`src/rtl/syst_node_pipe.sv`:
```
// rtl/syst_node_pipe.sv - systolic array node: weight daisy chain, activation forwarding, pipelined MAC
//
// Purpose: holds one weight and computes psumm_o = weight * x_i + psumm_i.
//   The result appears MUL_STAGES enabled cycles after the sample is captured.
//   The node can saturate or wrap on overflow, and it keeps a sticky overflow flag.
// Ports:
//   clk_i, rst_i (sync, active-low), en_i (global stall when 0)
//   w_load_i, weight_i -> w_o            weight capture and chain output
//   x_valid_i, x_i -> x_valid_o, x_o     activation forwarding, 1-cycle latency
//   psumm_i -> psumm_valid_o, psumm_o    partial sum in/out
//   clear_ovf_i -> ovf_o                 sticky overflow flag and its clear
module syst_node_pipe #(
  parameter int W_WIDTH    = 8,
  parameter int X_WIDTH    = 8,
  parameter int SI_WIDTH   = 17,
  parameter int SO_WIDTH   = 17,
  parameter int MUL_STAGES = 2,
  parameter int SIGNED     = 1,
  parameter int SATURATE   = 1
) (
  input  logic                clk_i,
  input  logic                rst_i,
  input  logic                en_i,
  input  logic                w_load_i,
  input  logic [W_WIDTH-1:0]  weight_i,
  output logic [W_WIDTH-1:0]  w_o,
  input  logic                x_valid_i,
  input  logic [X_WIDTH-1:0]  x_i,
  input  logic [SI_WIDTH-1:0] psumm_i,
  output logic                x_valid_o,
  output logic [X_WIDTH-1:0]  x_o,
  output logic                psumm_valid_o,
  output logic [SO_WIDTH-1:0] psumm_o,
  input  logic                clear_ovf_i,
  output logic                ovf_o
);

  // The sum is formed one bit wider than the output so that overflow is observable.
  localparam int SW = SO_WIDTH + 1;
  // Depth of the raw-sum stages in front of the output register (at least 1 entry).
  localparam int DR = (MUL_STAGES > 1) ? MUL_STAGES - 1 : 1;

  logic [W_WIDTH-1:0]  weight_q;
  logic [X_WIDTH-1:0]  x_q;
  logic                x_valid_q;
  logic [DR-1:0]       rv_q;
  logic [SW-1:0]       raw_q [DR];
  logic                psumm_valid_q;
  logic [SO_WIDTH-1:0] psumm_q;
  logic                ovf_q;

  logic [SW-1:0]       w_ext, x_ext, ps_ext, prod, sum;
  logic [DR-1:0]       rv_in;
  logic [SW-1:0]       raw_in [DR];
  logic                fin_v;
  logic [SW-1:0]       fin_raw;
  logic                fin_ovf;
  logic [SO_WIDTH-1:0] fin_res;
  logic                ovf_d;

  // Multiply-add at SW bits. The weight register is read before the capturing edge,
  // so a simultaneous weight load does not affect this sample. Operands are extended
  // to SW bits, and only the low SW bits of the product are kept. Those bits are
  // correct for both signed and unsigned operands.
  always_comb begin
    w_ext  = {{(SW-W_WIDTH){(SIGNED != 0) && weight_q[W_WIDTH-1]}}, weight_q};
    x_ext  = {{(SW-X_WIDTH){(SIGNED != 0) && x_i[X_WIDTH-1]}}, x_i};
    ps_ext = {{(SW-SI_WIDTH){(SIGNED != 0) && psumm_i[SI_WIDTH-1]}}, psumm_i};
    prod   = w_ext * x_ext;
    sum    = prod + ps_ext;
  end

  // Stage k receives data from stage k-1. Stage 0 receives the freshly formed sum.
  always_comb begin
    rv_in[0]  = x_valid_i;
    raw_in[0] = sum;
    for (int k = 1; k < DR; k++) begin
      rv_in[k]  = rv_q[k-1];
      raw_in[k] = raw_q[k-1];
    end
    fin_v   = (MUL_STAGES == 1) ? x_valid_i : rv_q[DR-1];
    fin_raw = (MUL_STAGES == 1) ? sum       : raw_q[DR-1];
  end

  // Overflow detection and clamping are done on the way into the output register.
  always_comb begin
    if (SIGNED != 0) begin
      fin_ovf = fin_raw[SW-1] ^ fin_raw[SW-2];
    end else begin
      fin_ovf = fin_raw[SW-1];
    end
    fin_res = fin_raw[SO_WIDTH-1:0];
    if (fin_ovf && (SATURATE != 0)) begin
      if (SIGNED != 0) begin
        // The true sign of the result is the extra top bit.
        fin_res = fin_raw[SW-1] ? {1'b1, {(SO_WIDTH-1){1'b0}}}
                                : {1'b0, {(SO_WIDTH-1){1'b1}}};
      end else begin
        fin_res = {SO_WIDTH{1'b1}};
      end
    end
    // A new overflow takes priority over a clear on the same edge.
    ovf_d = (ovf_q && !clear_ovf_i) || (fin_v && fin_ovf);
  end

  always_ff @(posedge clk_i) begin
    if (!rst_i) begin
      weight_q      <= '0;
      x_q           <= '0;
      x_valid_q     <= 1'b0;
      rv_q          <= '0;
      psumm_valid_q <= 1'b0;
      psumm_q       <= '0;
      ovf_q         <= 1'b0;
      for (int k = 0; k < DR; k++) begin
        raw_q[k] <= '0;
      end
    end else if (en_i) begin
      if (w_load_i) begin
        weight_q <= weight_i;
      end
      x_q       <= x_i;
      x_valid_q <= x_valid_i;
      rv_q      <= rv_in;
      // Data registers load only with a valid sample, so they hold their contents otherwise.
      for (int k = 0; k < DR; k++) begin
        if (rv_in[k]) begin
          raw_q[k] <= raw_in[k];
        end
      end
      psumm_valid_q <= fin_v;
      if (fin_v) begin
        psumm_q <= fin_res;
      end
      ovf_q <= ovf_d;
    end
  end

  assign w_o           = weight_q;
  assign x_o           = x_q;
  assign x_valid_o     = x_valid_q;
  assign psumm_valid_o = psumm_valid_q;
  assign psumm_o       = psumm_q;
  assign ovf_o         = ovf_q;

endmodule
```
`config.mk`:
```
export PLATFORM = asap7
export DESIGN_NAME = syst_node_pipe
export DESIGN_NICKNAME = d
export VERILOG_FILES = /design/src/rtl/syst_node_pipe.sv
export SDC_FILE = /design/constraint.sdc
export NUM_CORES = 1
export LEC_CHECK = 0
export BUFFER_PORTS_ARGS = -buffer_cell BUFx2_ASAP7_75t_R
export CAP_MARGIN = 20
export CORE_MARGIN = 1.2
export CORE_UTILIZATION = 55
export CORNER = BC
export CTS_CLUSTER_DIAMETER = 5
export CTS_CLUSTER_SIZE = 20
export DETAILED_ROUTE_END_ITERATION = 7
export PLACE_DENSITY = 0.78
export SLEW_MARGIN = 10
export SYNTH_ARGS = -nofsm -noshare
export SYNTH_HDL_FRONTEND = slang
export SYNTH_SLANG_ARGS = --single-unit
```
`constraint.sdc`:
```
# times in ps, capacitances in fF
create_clock -name clk_i -period 683 [get_ports clk_i]
set_input_delay 68.3 -clock clk_i [delete_from_list [all_inputs] [get_ports clk_i]]
set_output_delay 68.3 -clock clk_i [all_outputs]
set_load 2 [all_outputs]
```
# Word level (Yosys, flattened, before mapping)
# Memories as Yosys holds them, arrays and structs flattened.
# Index checks and enable logic that the tools add are counted.
[classes]
mul = 1
reduce_logical = 7
muxes = 9
n_addsub = 1
bitwise_logic = 1
[ops]
columns = ["op", "count"]
rows = [
  ["17-bit 2-to-1 mux", 2],
  ["16-bit by 17-bit adder with 18-bit output", 1],
  ["18-bit 2-to-1 mux", 1],
  ["18-bit OR reduction", 1],
  ["8-bit by 8-bit multiplier with 16-bit output", 1],
  ["1-bit 2-to-1 mux", 6],
  ["2-bit AND reduction", 2],
  ["1-bit logical AND", 2],
  ["1-bit zero test", 1],
  ["1-bit logical OR", 1],
  ["1-bit bitwise XOR", 1],
]
[word_totals]
ram_bits = 18
elab_cells = 26
memories = 1
output_inout_bits = 36
register_bits = 36
input_bits = 39
[memory_table]
columns = ["name", "words", "word_bits", "read_ports", "rd_ports_with_merged_regs", "wr", "line", "rtl"]
rows = [
  ["raw_q", 1, 18, 1, 0, 1, "47", "logic [SW-1:0] raw_q [DR];"],
]

# Depth between registers and ports, before layout
# Gate-level depths: netlist of the first run.
[depth]
word_depth = 6
ltp_mapped = 22
mapped_depth_nobuf = 21

# Worst setup path after synthesis of the first run
# Ideal clock, no wire load.
[synth_path]
path_type = "input to register"
start = "in x_i[1]"
end = "mem raw_q[0][16] (netlist name)"
required_ps = 670.0
n_path_buf = 2
slack_ps = 125.8
setup_time_ps = 13.0
path_stages = 18
t_arrival_ps = 544.2
cell_sequence = "BUFx2 > XOR2x2 > AND2x2 > BUFx2 > AO21x1 > FAx1 > INVx1 > FAx1 > INVx1 > FAx1 > XNOR2x1 > XNOR2x1 > OA211x2 > OR4x1 > AND3x2 > AO32x1 > XNOR2x1 > OAI22x1"
[synth_between]
elab_chain_len = 3
[synth_lines]
columns = ["element", "line", "rtl"]
rows = [
  ["start: declaration", "28", "input logic [X_WIDTH-1:0] x_i,"],
  ["8-bit by 8-bit multiplier with 16-bit output", "69", "prod = w_ext * x_ext;"],
  ["16-bit by 17-bit adder with 18-bit output", "70", "sum = prod + ps_ext;"],
  ["18-bit 2-to-1 mux (no line)", "-", ""],
  ["end: declaration", "47", ""],
]
# No other way between the ends.

# Final worst setup path of the first run
[layout_path]
start = "reg weight_q[7], in the netlist w_o[7]"
end = "mem raw_q[0][16] (netlist name)"
[layout_between]
elab_chain_len = 3
[layout_lines]
columns = ["element", "line", "rtl"]
rows = [
  ["start: declaration", "43", "logic [W_WIDTH-1:0] weight_q;"],
  ["start signal: assignment", "120", "weight_q <= weight_i;"],
  ["8-bit by 8-bit multiplier with 16-bit output", "69", ""],
  ["16-bit by 17-bit adder with 18-bit output", "70", ""],
  ["18-bit 2-to-1 mux (no line)", "-", ""],
]
# No other way between the ends.

==> results by group, run 1 <==
Outcome
  • Status: finished, final reports clean

Clock network
  • Clock buffer depth: 2
  • Root buffer cell: BUFx4
  • CTS tree: done
  • TritonCTS Buffers: 5
  • Postcts setup bufs: 0
  • Clock sinks: 54
  • Cts hold-fix bufs: 0
  • Reg clk slew, reported paths: 24 ps
  • Clock latency on the worst-skew pair: 47 ps
  • Htree depth: 2
  • CTS resizes: 0

Die
  • Die height: 14.2 um
  • Die ar.: 202 um^2
  • I/O Pins: 75
  • Core ar.: 136 um^2
  • # rows: 43
  • Initial Util: 56.3%
  • Die width: 14.2 um

Placement
  • Dpl cell area: 82.3 um^2
  • Port Buffers: 74
  • Placed cells: 753
  • Routability Congestion: 0.549
  • Dpl hpwl: 1.10 mm
  • Pre-CTS setup slack: 95.7 ps

Power
  • Pint: 0.000461 W
  • Sw Pwr: 0.000328 W
  • Switching share of power: 41.5%
  • Pleak: 58.8 nW
  • Reg power frac: 20.9%
  • Worst vdd rail ir drop: 2430 uV
  • PD cells: 9460 mW/mm^2
  • Clk network pwr share: 8.7%
  • Total power: 0.000789 W
  • Gate power share: 70.4%

Critical path
  • CP max-delay cell: FAx1
  • Worst Path Buf+Inv: 3
  • Max stage delay on crit path: 79 ps
  • Startpoint types: register
  • WS Path Type: register to register
  • CP max FO: 9
  • Worst EP arrival: 614 ps
  • CP top delay family: adder cells
  • CP most frequent cell: FAx1
  • Cell Chain, Critical Path: INVx3 > AND2x2 > XNOR2x2 > XNOR2x2 > FAx1 > INVx1 > FAx1 > INVx1 > FAx1 > FAx1 > NOR3x1 > OA211x2 > OA211x2 > OR4x1 > AND3x2 > AO32x1 > XNOR2x1 > OAI22x1
  • Worst EP required: 718 ps
  • Nature of the critical path endpoint: register

Timing
  • Post-layout min period: 579 ps
  • Worst slew pin tran: 146 ps
  • Final Max Slew Viols: 0
  • Setup TNS: 0 ps
  • Final worst setup slack: 104 ps
  • Fin crit share: 84.7%
  • Worst-case clock skew: 3.44 ps
  • RSZ-0062 raised after global routing: no
  • Final Hold Vio Count: 0
  • # setup viols final: 0
  • Maximum clock frequency: 1730 MHz
  • Slew HR: 54.4%

Logic synthesis
  • Synth Cell Area: 76.6 um^2
  • Yosys top cell area share: 20.5%
  • Most used DFF post-synth: DFFHQNx1
  • Synth top area cells: DFFHQNx1, FAx1, NAND2x1
  • Yosys reg bits: 54
  • YS warnings: 1
  • Sequential cell area fraction in the yosys report: 20.5%
  • Syn Area/Cell: 0.123 um^2
  • Synth area leader: DFFHQNx1
  • Yosys cell types: 33
  • Mapped Cells: 622
  • Syn_nets: 724
  • Asr flop ratio synth: 0%

Detailed routing
  • Router iterations before antenna repair: 3
  • Post-route DRC: 0
  • Via/cell ratio: 6.51
  • Wirelength per Cell: 1.68 um
  • Remaining antenna violation count: 0
  • DR vias: 4956
  • WL final: 1.28 mm
  • DRT iter0 DRCs: 99

Final layout
  • Share of cells above drive strength 1: 41.0%
  • Fill count: 736
  • Net count, final: 776
  • Antenna diodes: 0
  • Final Instance Area: 83.4 um^2
  • Area Overhead vs Synth: 8.81%
  • Fin cells: 761

Global routing
  • Vias in the first global route: 4909
  • First-pass GRT wire length: 2.21 mm
  • Tot GR Track Use: 8.32%
  • GRT overflow: 0
  • Largest net degree at the start of global routing: 39

Run
  • Max-cap violations: 0

Hold path
  • Worst hold path type: register to register
## per-layer routing
layer	routed length (um)	GRT usage [%]	vias to the layer above	part of all wire, %
M7	0	0	-	0
M6	0	0	0	0
M5	41	2.13	0	3.2
M4	146	2.76	36	11
M3	631	17.2	274	49
M2	461	18.3	2753	36
M1	-	-	1893	-
## synth_stat cells, types with 2 or more instances
cell      instances
NAND2x1          70
NOR3x1            3
AO21x1           16
OR3x1             6
AO32x1            3
AOI21x1           4
OA21x2           10
MAJx2            26
AND3x1            5
AND2x2           39
INVx2             2
OR2x2             8
XNOR2x1           8
BUFx2            25
OA211x2          42
INVx1           121
OAI22x1          18
FAx1             63
BUFx3             3
AND4x1            2
XOR2x2           26
DFFHQNx1         54
NOR2x1           23
XNOR2x2          36
## sequential cells by signal, indices dropped and copies added (netlist names)
name	flops
psumm_valid_o	1
x_o	8
w_o	8
raw_q	18
fin_v	1
ovf_o	1
psumm_o	17
## path summary, 6_finish.rpt
check / startpoint / to / slack (ps) / cells past startpoint
hold reg to reg: raw_q[0][14] / raw_q[0][14] / 38 / 1
setup / recovery: w_o[7] / raw_q[0][16] / 104 / 18
setup reg to reg: w_o[7] / raw_q[0][16] / 104 / 18
hold / removal: raw_q[0][14] / raw_q[0][14] / 38 / 1
## logic make-up (layout without fill, tap and decap cells)
family          after synthesis  in the layout  synth area share [%]
flops                        54             54                  20.5
buf+inv                     154            207                  10.2
simple gates                160            160                  18.7
xor+xnor                     70             70                  14.8
compound gates               95             95                  14.6
fa+ha+maj                    89             89                  21.2
## stage by stage
step           hold WS, ps  util [%]
2_1_floorplan         36.1         -
3_3_place_gp          37.0      60.5
3_5_place_dp          37.2      60.5
4_1_cts               37.1      61.3
5_1_grt               35.8      61.3
6_report              37.9      61.3
## cell usage in the layout (no fill, tap or decap), types with 2 or more instances in the layout
cell type | synthesis | final
AOI21x1 | 4 | 4
BUFx2 | 25 | 74
DFFHQNx1 | 54 | 54
AND3x1 | 5 | 5
OA211x2 | 42 | 42
NOR2x1 | 23 | 23
INVx2 | 2 | 2
XOR2x2 | 26 | 26
OAI22x1 | 18 | 18
FAx1 | 63 | 63
XNOR2x2 | 36 | 36
NAND2x1 | 70 | 70
AO32x1 | 3 | 3
INVx1 | 121 | 121
AND2x2 | 39 | 39
AND4x1 | 2 | 2
OR3x1 | 6 | 6
MAJx2 | 26 | 26
BUFx4 | 0 | 5
OA21x2 | 10 | 10
XNOR2x1 | 8 | 8
OR2x2 | 8 | 8
NOR3x1 | 3 | 3
AO21x1 | 16 | 16
## final cells by class
| cell class | instances | area, um^2 | area share, % |
|---|---|---|---|
| inverters | 125 | 5.57 | 6.68 |
| clock buffers | 5 | 0.510 | 0.612 |
| well taps | 86 | 2.51 | 3.01 |
| repair buffers | 74 | 5.39 | 6.47 |
| clock inverters | 3 | 0.569 | 0.682 |
| flip-flops and latches | 54 | 15.7 | 18.9 |
| multi-input cells | 414 | 53.1 | 63.7 |
## power by group through the flow
| stage | Sequential [W] | Clock [W] | Combinational [W] |
|---|---|---|---|
| 3_3_place_gp | 0.000170 | 0 | 0.000551 |
| 3_5_place_dp | 0.000171 | 0 | 0.000556 |
| 4_1_cts | 0.000166 | 0.0000696 | 0.000557 |
| 2_1_floorplan | 0.000162 | 0 | 0.000525 |
| 5_1_grt | 0.000167 | 0.0000731 | 0.000578 |
| 6_report | 0.000165 | 0.0000686 | 0.000555 |
Note: power is estimated with default switching activity, not from simulation.
==> run 2: changes to the inputs <==
==> constraint.sdc (replaced) <==
# times in ps, capacitances in fF
create_clock -name clk_i -period 535 [get_ports clk_i]
set_input_delay 53.5 -clock clk_i [delete_from_list [all_inputs] [get_ports clk_i]]
set_output_delay 53.5 -clock clk_i [all_outputs]
set_load 2 [all_outputs]
==> run 2 against run 1 <==
Net effect:
- final cell count is 6.3% higher
- largest power group unchanged
- critical path type unchanged
- global-route usage increased by 0.40 points
- via count up 4.7%
==> results by group, run 2 (synthesis results as in run 1) <==
Clock network
  • Root buffer cell: BUFx4
  • Clock sinks: 54
  • CTS tree: done
  • Cts hold-fix bufs: 0
  • Reg clk slew, reported paths: 27 ps
  • Clock latency on the worst-skew pair: 48 ps
  • Clock buffer depth: 2
  • Htree depth: 2
  • TritonCTS Buffers: 5

Die
  • Initial Util: 56.3%
  • I/O Pins: 75
  • Die height: 14.2 um
  • Core ar.: 136 um^2
  • Die width: 14.2 um
  • Die ar.: 202 um^2
  • # rows: 43

Final layout
  • Commonest non-fill, non-tap cells in the layout: INVx1, BUFx2, NAND2x1
  • Share of cells above drive strength 1: 46.2%
  • Most flop-heavy register: raw_q
  • Antenna diodes: 0
  • Fill count: 720
  • Register area: 15.7 um^2
  • Number of flip-flops under the largest register name: 18
  • Area Overhead vs Synth: 14.6%
  • Net count, final: 824
  • Multi-input gate area: 53.3 um^2
  • Commonest non-fill, non-tap cell in the layout: INVx1

Critical path
  • Reg2Reg Setup Slack: 12 ps
  • CP max FO: 8
  • CP Depth: 21
  • CP top delay family: adder cells
  • Max stage delay on crit path: 60 ps
  • CP max-delay cell: FAx1
  • R2R Path End: raw_q[0][15]
  • Worst Path Buf+Inv: 5
  • WS Path Type: register to register
  • Startpoint types: register
  • Worst EP arrival: 557 ps
  • Worst EP required: 569 ps
  • Cell Chain, Critical Path: INVx2 > NAND2x2 > FAx1 > FAx1 > BUFx3 > XOR2x2 > FAx1 > OR3x1 > INVx2 > NOR2x1 > FAx1 > INVx1 > FAx1 > INVx1 > MAJx2 > MAJx2 > AO21x1 > AND3x1 > OR2x2 > XNOR2x2 > OAI22x1
  • Worst R2R Start: w_o[4]
  • CP most frequent cell: FAx1
  • Worst setup path end: raw_q[0][15]
  • FF-to-FF path depth: 21
  • Crit. Startpoint: w_o[4]
  • Nature of the critical path endpoint: register

Detailed routing
  • WL final: 1.36 mm
  • Post-route DRC: 0
  • Remaining antenna violation count: 0
  • Via/cell ratio: 6.42
  • DR vias: 5191
  • Router iterations before antenna repair: 4
  • DRT iter0 DRCs: 107
  • Wirelength per Cell: 1.67 um

Placement
  • Dpl hpwl: 1.18 mm
  • Port Buffers: 74
  • Pre-CTS setup slack: -36.4 ps
  • Routability Congestion: 0.531

Timing
  • Worst slew pin tran: 145 ps
  • Slew HR: 54.8%
  • # setup viols final: 0
  • Worst-case clock skew: 4.41 ps
  • Final Hold Vio Count: 0
  • RSZ-0062 raised after global routing: yes
  • Final Max Slew Viols: 0
  • Maximum clock frequency: 1910 MHz
  • Fin crit share: 97.7%
  • Post-layout min period: 523 ps
  • Setup TNS: 0 ps
  • Final worst setup slack: 12.2 ps

Power
  • Worst vdd rail ir drop: 3260 uV
  • PD cells: 11900 mW/mm^2
  • Pleak: 63.2 nW

Outcome
  • Status: finished, final reports clean

Global routing
  • GRT overflow: 0
  • Vias in the first global route: 5031
  • First-pass GRT wire length: 2.30 mm
  • Largest net degree at the start of global routing: 39
  • Tot GR Track Use: 8.72%

Run
  • Max-cap violations: 0

Hold path
  • Worst hold path type: input pin to register
  • Min-Delay Path Depth: 2
[run 2: cell count changes in the layout (fill, tap and decap cells not counted)]
cell / previous run / this run
XNOR2x2: 36 / 37
INVx2: 2 / 6
XNOR2x1: 8 / 7
BUFx3: 0 / 48
NAND2x2: 0 / 4
INVx1: 121 / 117
NAND2x1: 70 / 66
[run 2: power breakdown]
part | switching (W) | internal (W)
clock network | 0.0000596 | 0.0000287
registers | 0.0000237 | 0.000186
logic | 0.000344 | 0.000405
total | 0.000427 | 0.000620
[run 2: layout make-up]
class                           instances  share of cell area [%]
Inverter                              125                    6.40
Clock buffer                            5                   0.581
Sequential cell                        54                    17.9
Timing Repair Buffer                  122                    10.9
Multi-Input combinational cell        414                    60.7
Clock inverter                          3                   0.647
Tap cell                               86                    2.85
[run 2: per-layer routing]
layer	vias to the layer above	global-route usage (%)	wire length, um
M1	1990	-	-
M6	0	0	0
M2	2874	18.3	467
M3	279	18.6	702
M5	0	2.30	49
M4	48	3.04	135
M7	-	0	0
[run 2: what timing repair did]
action	in CTS	in global routing
setup buffers	5	6
gates resized for setup	0	1
pin swaps	5	9
setup endpoints to repair	5	3
hold endpoints to repair	0	0
[run 2: per-stage QoR]
stage / instances / power, W / instance area [um^2] / hold slack [ps] / utilization [%]
after global placement: 790 / 0.000942 / 85.8 / 37.0 / 63.0
after CTS: 803 / 0.00104 / 87.3 / 22.2 / 64.2
final: 809 / 0.00105 / 87.9 / 23.2 / 64.6
after detailed placement: 790 / 0.000952 / 85.8 / 37.2 / 63.0
after global routing: 809 / 0.00109 / 87.9 / 21.2 / 64.6
after floorplan: 622 / 0.000880 / 77.0 / 36.1 / -
[run 2: worst min path at each step]
stage | startpoint | end | slack, ps
3_3_place_gp | raw_q[0][12] | raw_q[0][12] | 37
2_1_floorplan | raw_q[0][11] | raw_q[0][11] | 36
3_5_place_dp | raw_q[0][14] | raw_q[0][14] | 37
6_report | weight_i[3] | w_o[3] | 23
4_1_cts | weight_i[3] | w_o[3] | 22
5_1_grt | weight_i[3] | w_o[3] | 21
[run 2: worst reg2reg max path, delay by kind of cell (launching register included)]
| kind | cells | stage delay [ps] |
|---|---|---|
| xor+xnor | 2 | 42 |
| fa+ha+maj | 7 | 227 |
| flops | 1 | 45 |
| compound gates | 2 | 30 |
| simple gates | 5 | 91 |
| buf+inv | 5 | 76 |
